==> src/rtl/count_sequence_monitor.sv <==
// Observes an up/down loadable counter's output, locks onto its counting direction
// and reports wraps, parallel loads and direction violations.
module count_sequence_monitor #(
  parameter int unsigned WIDTH    = 4,
  parameter int unsigned LOCK_CNT = 3,
  parameter int unsigned ERR_W    = 8
) (
  input  logic             clk,
  input  logic             reset,
  input  logic [WIDTH-1:0] q_in,
  input  logic             valid,
  output logic             locked,
  output logic             dir_up,
  output logic             wrap_pulse,
  output logic             jump_pulse,
  output logic             err_pulse,
  output logic [ERR_W-1:0] err_count
);

  localparam int unsigned       STREAK_W = 8;
  localparam logic [STREAK_W-1:0] LOCK_V = STREAK_W'(LOCK_CNT);
  localparam logic [WIDTH-1:0]  ONE_V    = WIDTH'(1);
  localparam logic [WIDTH-1:0]  MAX_V    = '1;

  typedef enum logic [1:0] {
    ACQUIRE    = 2'd0,
    TRACK_UP   = 2'd1,
    TRACK_DOWN = 2'd2
  } state_t;

  state_t              r_state, w_state_nxt;
  logic [STREAK_W-1:0] r_streak, w_streak_nxt, w_streak_inc;
  logic                r_streak_up, w_streak_up_nxt;
  logic [WIDTH-1:0]    r_prev;
  logic                r_have_prev;
  logic                r_locked, r_dir_up, r_wrap, r_jump, r_err;
  logic [ERR_W-1:0]    r_err_count;

  logic [WIDTH-1:0] w_delta;
  logic             w_classify, w_up, w_down, w_jump_step, w_wrap;
  logic             w_err, w_jump;

  // Step classification against the previous accepted sample
  assign w_classify  = valid && r_have_prev;
  assign w_delta     = q_in - r_prev;
  assign w_up        = (w_delta == ONE_V);
  assign w_down      = (w_delta == MAX_V);
  assign w_jump_step = !w_up && !w_down && (w_delta != '0);
  assign w_wrap      = (w_up && (r_prev == MAX_V) && (q_in == '0)) ||
                       (w_down && (r_prev == '0) && (q_in == MAX_V));

  // Direction acquisition / tracking FSM
  always_comb begin
    w_state_nxt     = r_state;
    w_streak_nxt    = r_streak;
    w_streak_up_nxt = r_streak_up;
    w_streak_inc    = '0;
    w_err           = 1'b0;
    w_jump          = 1'b0;
    case (r_state)
      ACQUIRE: begin
        if (w_classify) begin
          if (w_up || w_down) begin
            w_streak_inc = ((r_streak != '0) && (r_streak_up == w_up)) ?
                           r_streak + STREAK_W'(1) : STREAK_W'(1);
            if (w_streak_inc >= LOCK_V) begin
              w_state_nxt  = w_up ? TRACK_UP : TRACK_DOWN;
              w_streak_nxt = '0;
            end else begin
              w_streak_nxt    = w_streak_inc;
              w_streak_up_nxt = w_up;
            end
          end else if (w_jump_step) begin
            w_streak_nxt = '0;
          end
        end
      end
      TRACK_UP: begin
        if (w_classify) begin
          if (w_down) begin
            w_err           = 1'b1;
            w_state_nxt     = ACQUIRE;
            w_streak_nxt    = STREAK_W'(1);
            w_streak_up_nxt = 1'b0;
          end else if (w_jump_step) begin
            w_jump = 1'b1;
          end
        end
      end
      TRACK_DOWN: begin
        if (w_classify) begin
          if (w_up) begin
            w_err           = 1'b1;
            w_state_nxt     = ACQUIRE;
            w_streak_nxt    = STREAK_W'(1);
            w_streak_up_nxt = 1'b1;
          end else if (w_jump_step) begin
            w_jump = 1'b1;
          end
        end
      end
      default: w_state_nxt = ACQUIRE;
    endcase
  end

  always_ff @(posedge clk) begin
    if (reset) begin
      r_state     <= ACQUIRE;
      r_streak    <= '0;
      r_streak_up <= 1'b0;
      r_prev      <= '0;
      r_have_prev <= 1'b0;
      r_locked    <= 1'b0;
      r_dir_up    <= 1'b0;
      r_wrap      <= 1'b0;
      r_jump      <= 1'b0;
      r_err       <= 1'b0;
      r_err_count <= '0;
    end else begin
      r_state     <= w_state_nxt;
      r_streak    <= w_streak_nxt;
      r_streak_up <= w_streak_up_nxt;
      r_locked    <= (w_state_nxt != ACQUIRE);
      r_dir_up    <= (w_state_nxt == TRACK_UP);
      r_wrap      <= w_classify && w_wrap;
      r_jump      <= w_jump;
      r_err       <= w_err;
      if (valid) begin
        r_prev      <= q_in;
        r_have_prev <= 1'b1;
      end
      // Error total saturates rather than wrapping
      if (w_err && (r_err_count != '1)) begin
        r_err_count <= r_err_count + ERR_W'(1);
      end
    end
  end

  assign locked     = r_locked;
  assign dir_up     = r_dir_up;
  assign wrap_pulse = r_wrap;
  assign jump_pulse = r_jump;
  assign err_pulse  = r_err;
  assign err_count  = r_err_count;

endmodule
==> config.mk <==
export PLATFORM = asap7
export DESIGN_NAME = count_sequence_monitor
export DESIGN_NICKNAME = d
export VERILOG_FILES = /design/src/rtl/count_sequence_monitor.sv
export SDC_FILE = /design/constraint.sdc
export NUM_CORES = 1
export LEC_CHECK = 0
export BUFFER_PORTS_ARGS = -buffer_cell BUFx3_ASAP7_75t_R
export CAP_MARGIN = 20
export CORE_ASPECT_RATIO = 0.8
export CORE_MARGIN = 0.5
export CORE_UTILIZATION = 60
export CORNER = TC
export CTS_CLUSTER_DIAMETER = 50
export DETAILED_ROUTE_END_ITERATION = 16
export PLACE_DENSITY = 0.84
export REMOVE_ABC_BUFFERS = 1
export SETUP_SLACK_MARGIN = 40.0
export SKIP_LAST_GASP = 1
export SYNTH_ARGS = -nofsm -noshare
export SYNTH_HDL_FRONTEND = slang
export SYNTH_SLANG_ARGS = --single-unit
==> constraint.sdc <==
# times in ps, capacitances in fF
create_clock -name clk -period 630 [get_ports clk]
set_clock_uncertainty 10 [all_clocks]
set_input_delay 126 -clock clk [delete_from_list [all_inputs] [get_ports clk]]
set_output_delay 126 -clock clk [all_outputs]
set_load 1 [all_outputs]
==> results of run 1 <==
==> report_power, final <==
| group | switching (mW) | internal [mW] | leakage (nW) | total, mW |
|---|---|---|---|---|
| Sequential | 0.00128 | 0.0420 | 4.86 | 0.0433 |
| Clock | 0.0129 | 0.00782 | 0.341 | 0.0207 |
| Combinational | 0.00837 | 0.00681 | 14.9 | 0.0152 |
==> routing by layer <==
metal	vias up	global-route usage [%]	part of all wire, %
M6	0	0	0
M3	78	21.2	52
M4	14	3.09	7.5
M1	541	-	-
M7	-	0	0
M2	727	21.3	37
M5	0	2.34	2.6
==> cell families (layout without fill, tap and decap cells) <==
kind of cell,Yosys count,after routing,synth area share (%)
DFF,22,22,33.9
adders and majority gates,1,1,1.08
xor gates and xnor gates,10,10,8.86
and+or+nand+nor,54,54,27.9
AOI/OAI and AO/OA,32,32,20.5
buffers and inverters,30,48,7.78
==> placed cells by master, fill, tap and decap left out, drive strengths merged, types with 6 or more instances in the layout <==
master	synthesis	layout
DFFHQN	22	22
XNOR2	9	9
AND2	6	6
AND4	6	6
OA21	6	6
NAND2	8	8
OR3	6	6
INV	25	25
AND3	10	10
BUF	5	23
OA211	7	7
==> path summary, 6_finish.rpt <==
check	startpoint	end	slack [ps]
max	q_in[1]	r_streak_up	246
min	err_count[7]	err_count[7]	46
max reg2reg	r_prev[1]	r_streak_up	254
min reg2reg	err_count[7]	err_count[7]	46
==> metrics by stage <==
stage	utilization [%]	total power, mW	std cells
global route	71.5	0.0813	203
global placement	70.4	0.0600	199
CTS	71.5	0.0795	203
detailed placement	70.4	0.0603	199
finish	71.5	0.0792	203
floorplan	-	0.0574	144
==> area by class of cell <==
cell class              count  area [µm²]
well taps                  36        1.05
fillers                   176        8.59
repair buffers             19        1.66
inverters                  25        1.09
clock buffers               4       0.335
multi-input cells          97        11.0
flip-flops and latches     22        6.42
==> results, run 1 <==
- For this run, design rule violations remaining after detail routing come to 0.
- Across the run, the number of max-cap violations was 0.
- After detailed placement, the total cell area comes to 21.3 µm².
- The time the worst path needs with I/O delays and setup is 384 ps.
- The kind of launch point of the worst setup path is a primary input.
- The number of global-route vias before repair is 1293.
- The max-slew violation total from the final report is 0.
- The total of hold buffers inserted after clock tree synthesis is 0.
- The via count is 1360.
- The half-perimeter wire length after placement is 242 µm.
- For this run, the number of Yosys warnings is 1.
- Once detail routing completed, the nets flagged for antenna violations numbered 0.
- Once routing completed, OpenROAD measured the worst setup slack at 246 ps.
- Setup repair after global routing left no endpoint under its margin.
- The width of the die is 7.28 µm.
- The critical path required time is 658 ps.
- The number of setup buffers added after CTS is 0.
- The most instantiated flip-flop cell in the synthesis netlist is DFFHQNx1.
- The worst pin sits at a relative slew slack of 57.6%.
- The worst-case IR drop observed on VDD is 0.00102 V.
- The cell count along the critical path is 10.
- The number of cell instances on the worst register-to-register path is 9.
- TritonCTS built the clock tree.
- The power density over cell area is 3670 nW/µm².
- The maximum fanout count along the critical path is 7.
- The clock transition at the registers of the reported paths is 37 ps.
- Counting every sink on the clock net gives 22.
- In the global route stage, overall resource usage came out at 9.88%.
- The run finished with clean final reports.
- TritonCTS created 3 clock buffers.
- The final net count is 176.
- The later pin in the worst-skew pair is clocked with a latency of 49 ps.
- Once the floorplan was initialized, standard cells occupied 62.7% of the core.
- At the end of routability-driven placement, the weighted congestion stood at 0.515.
- The critical path start-end classification is primary input to flip-flop.
- Sequential elements use 33.9% of the synthesized area.
- The number of endpoints with negative hold slack in the final report was 0.
- Dividing the final minimum period by the clock period gives 60.9%.
- In this run the clock root is driven by a BUFx2.
- The share of final-layout standard cells stronger than drive strength 1 is 35.3%.
- After routing the design area is 21.6 µm².
- STA puts the critical path data arrival time at 412 ps.
- Yosys attributes the largest share of cell area to DFFHQNx1 (34%), INVx1 (5.8%), XNOR2x1 (4.6%).
- The endpoint kind of the worst setup timing path is a flip-flop.
- For this design the top-level I/O count stands at 20.
- The slew at the pin closest to its max-slew limit is 136 ps.
- The async set-reset flop share out of synthesis is 0%.
- The cell type with the largest total area after synthesis is DFFHQNx1.
- After global routing the overflow that remains totals 0.
- In the final timing run, aggregate negative setup slack is 0 ps.
- In the synthesized netlist, the number of instances is 149.
- The height of the chip is 6.02 µm.
- The routed length on M4 is 23 µm.
- The first detailed-routing pass ran for 3 iterations.
- Timing analysis after detailed placement gives a worst setup slack of 191 ps.
- Summed over its instances, the top area cell type makes up 33.9% of the synthesized netlist area.
- The region available for standard cell placement spans 30.2 µm².
- The commonest cells after synthesis are INVx1 (25), DFFHQNx1 (22), NAND2x1 (8).
- The signal on the critical path passes through BUFx3 -> INVx1 -> FAx1 -> XNOR2x1 -> XNOR2x1 -> AND3x1 -> AND3x1 -> OA221x2 -> AO32x1 -> OA21x2.
- The final number of setup-violating endpoints is 0.
- The average cell area after synthesis is 0.127 µm².
- After detailed routing, the wire length on M2 is 114 µm.
- The port buffer count is 19.
- CTS built an H-tree with a depth of 1.
- The worst hold path depth is 1.
- For this run, the slowest stage of the critical path takes 49 ps.
- The layout overhead on the synthesized area is 14.1%.
- The post-synth design cell area is 18.9 µm².
- After synthesis the netlist holds a flip-flop and latch count of 22.
- The length of routed M3 wiring is 160 µm.
- The antenna diode count is 0.
- The post-synthesis cell type count is 33.
- Grouping stages by cell kind, the critical path spends the most delay in compound AO/OA/AOI/OAI gates.
- The post-cts sizing count is 0.
- Across all hold checks on the routed design, the worst slack comes to 46.3 ps.
- For this block, the routed nets add up to 307 µm of wire.
- The leakage power is 20.1 nW.
- The register with the most flip-flops in the layout has 8 of them.
- In this run, the number of DRC markers left after iteration 0 of detailed routing was 29.
- The longest clock path from root to sink contains 2 buffers.
- The die area is 43.8 µm².
- The pin count of the biggest net entering global routing is 21.
- The type of the tightest min-delay check is flip-flop to flip-flop.
- The largest individual stage delay along the critical path comes from the cell AND3x1.
- The initialized floorplan defines 18 standard-cell rows.
- The number of buffers and inverters on the critical path is 2.
- After detailed routing, the number of vias per cell comes to 6.70.
- The highest achievable clock rate is 2.61 GHz.
- The leading cell type by number of instances after synthesis is INVx1.
- The per-cell routed wire length is 1.51 µm.
- The first global-routing pass estimated 541 µm of wire.
Power figures use the tool's default switching activity.
==> run 2, diff against run 1 <==
Settings changed: CORE_UTILIZATION 60 to 51, PLACE_DENSITY 0.84 to 0.76.
Clock period 630 ps to 350 ps, I/O delays scaled along.
==> results, run 2 (synthesis gave the netlist of run 1 again) <==
- The total of hold buffers inserted after clock tree synthesis is 0 (unchanged).
- The global-route wire length before repair is 559 µm (+3.3%).
- The endpoint arrival time on the critical path is 374 ps (-38 ps).
- The die area was 50.4 µm² (+15%).
- The remaining design rule violation count was 0 (unchanged).
- The CTS buffer count is 3 (unchanged).
- The fill cell instance count of the final layout was 192 (+9.1%).
- Traced cell by cell, the critical path runs through NOR2x1 -> FAx1 -> XNOR2x1 -> XNOR2x1 -> OR3x1 -> NOR2x1 -> OA221x2 -> OAI21x1 -> AO32x1.
- The leakage power came to 22.2 nW (+11%).
- The number of I/O pins is 20 (unchanged).
- The placer's final routability congestion estimate is 0.474 (-8.0%).
- The global routing usage summed across all routing layers came to 8.71% (-1.2 points).
- The post-place instance area is 22.7 µm² (+7.0%).
- The number of flip-flops in the largest register is 8 (unchanged).
- The top cell types in the final layout, fill and taps aside, are BUFx3 (33), INVx1 (24), DFFHQNx1 (22), NAND2x1 (8), OA211x2 (7).
- The starting utilization of the core area was 51.9% (-11 points).
- The number of violations of the max-capacitance limit was 0 (unchanged).
- The length of the first detailed-routing pass in iterations is 2 (-1).
- The width of the die is 7.81 µm (+7.3%).
- The number of global-route vias before repair is 1330 (+2.9%).
- The pin count of the biggest net entering global routing came to 14 (-33%).
- The maximum fanout count along the critical path is 6 (-1).
- The source-to-sink clock delay at the later pin of the worst-skew pair is 49 ps (about the same).
- The total wire length is 333 µm (+8.5%).
- The reg-to-reg critical path startpoint is r_prev[0].
- The number of placed instances with taps included came to 218 (+9.5%).
- The final number of setup-violating endpoints is 0 (unchanged).
- The number of endpoints with negative hold slack in the final report is 0 (unchanged).
- The number of setup buffers added after CTS came to 0 (unchanged).
- The total congestion overflow after global routing is 0 (unchanged).
- The area growth from synthesis to layout is 21.9%.
- The count of non-filler cells in the finished layout is 222 (+9.4%).
- The number of cell instances on the worst register-to-register path is 9 (unchanged).
- The commonest non-fill, non-tap cell in the layout is BUFx3.
- The port buffer count is 19 (unchanged).
- The clock transition at the registers of the reported paths is 41 ps (+4 ps).
- The slowest stage of the critical path belongs to the cell DFFHQNx1.
- The type of the tightest min-delay check is primary input to flip-flop.
- The critical path required time came to 378 ps (-280 ps).
- CTS placed an instance of BUFx2 at the clock tree root.
- The antenna diode count is 0 (unchanged).
- Of the available clock period, the critical path in the final layout requires 98.9%.
- The power density over cell area was 6350 nW/µm² (+73%).
- The buffer depth of the longest clock path was 2 (unchanged).
- The height of the chip came to 6.45 µm (+7.1%).
- The cell area after layout is 23.1 µm² (+6.8%).
- The run finished with clean final reports.
- The destination of the worst hold path is err_count[7].
- The slew at the pin closest to its max-slew limit is 89.4 ps (-46.2 ps).
- The total clock sinks is 22 (unchanged).
- TritonCTS built the clock tree.
- The half-perimeter wire length after placement is 268 µm (+11%).
- The via density per instance is 6.24 (-6.8%).
- The worst hold path depth is 2 (+1).
- The worst max-slew margin expressed relative to the limit is 72.1% (+14 points).
- The share of final-layout standard cells stronger than drive strength 1 is 41.8% (+6.4 points).
- The maximum vdd ir drop came to 0.00198 V (+93%).
- The post-route antenna net violation count came to 0 (unchanged).
- Setup repair after global routing could not meet its margin everywhere.
- The per-cell routed wire length is 1.50 µm (-0.81%).
- The worst setup path is of the flip-flop to flip-flop kind.
- The kind of launch point of the worst setup path is a flip-flop.
- The maximum level of the CTS H-tree is 1 (unchanged).
- The worst flop-to-flop path endpoint is r_streak[1].
- The count of standard-cell rows is 20 (+2).
- The area of the core region was 36.5 µm² (+21%).
- The startpoint identified for the worst hold timing path is reset.
- After layout, the minimum clock period comes to 346 ps.
- The endpoint kind of the worst setup timing path is a flip-flop.
- The max-slew violation total from the final report is 0 (unchanged).
- The setup slack of the worst register-to-register path is 4 ps (-250 ps).
- The final net count is 191 (+8.5%).
- The via count is 1386 (+1.9%).
- The stage delay of the slowest cell on the critical path is 64 ps (+16 ps).
- Static timing analysis puts the maximum clock frequency at 2.89 GHz.
- The first-iteration detailed-routing DRC count is 54 (+86%).
## run 2: changes by cell type in the layout (fill, tap and decap cells not counted), sizes merged
cell	previous run	this run
INV	25	26
BUF	23	37
## run 2: routing by layer
metal	routed length, µm	GRT usage (%)	up-vias
M7	0	0	-
M4	25	2.57	16
M3	170	17.7	66
M6	0	0	0
M1	-	-	571
M5	7	1.85	0
M2	129	20.3	733
## run 2: cell type report
class	instances	area (µm²)	area share, %
Sequential cell	22	6.42	27.8
Timing Repair Buffer	34	3.03	13.1
Inverter	25	1.11	4.80
Multi-Input combinational cell	97	11.1	47.9
Clock buffer	3	0.219	0.948
Clock inverter	1	0.0729	0.316
Tap cell	40	1.17	5.06
## run 2: how the worst max path moves through the flow
stage / endpoint / cells past startpoint / startpoint / slack, ps
after CTS: err_count[7] / 9 / r_prev[0] / 3
after global placement: r_streak_up / 10 / q_in[1] / -18
after floorplan: r_streak_up / 9 / r_prev[1] / -6
after detailed placement: r_streak_up / 10 / q_in[0] / -27
final: r_streak[1] / 9 / r_prev[0] / 4
after global routing: r_streak[1] / 9 / r_prev[0] / -5
## run 2: metrics by stage
stage / worst slack [ps] / TNS, ps / hold WS, ps / total power [mW] / util, %
3_5_place_dp: -26.8 / -228 / 49.8 / 0.115 / 62.4
5_1_grt: -4.84 / -16.7 / 10.3 / 0.151 / 63.3
4_1_cts: 3.31 / 0 / 11.7 / 0.148 / 63.3
2_1_floorplan: -5.56 / -6.36 / 44.1 / 0.103 / -
6_report: 3.86 / 0 / 12.4 / 0.146 / 63.3
3_3_place_gp: -18.2 / -148 / 46.8 / 0.115 / 62.4
## run 2: what timing repair did
item,CTS,global route
pin swaps,4,4
cloned,0,0
endpoints found under the setup margin,15,16
gates resized for setup,2,0
## run 2: report_power, final
part           internal (mW)  switching [mW]
clock                 0.0101          0.0241
combinational         0.0177          0.0174
sequential            0.0756         0.00144
## run 2: worst max-delay path: cells and delay by family (launching register included)
family          cells  cell delay [ps]
flops               1               64
compound gates      3               95
fa+ha+maj           1               30
simple gates        3               75
xor+xnor            2               60
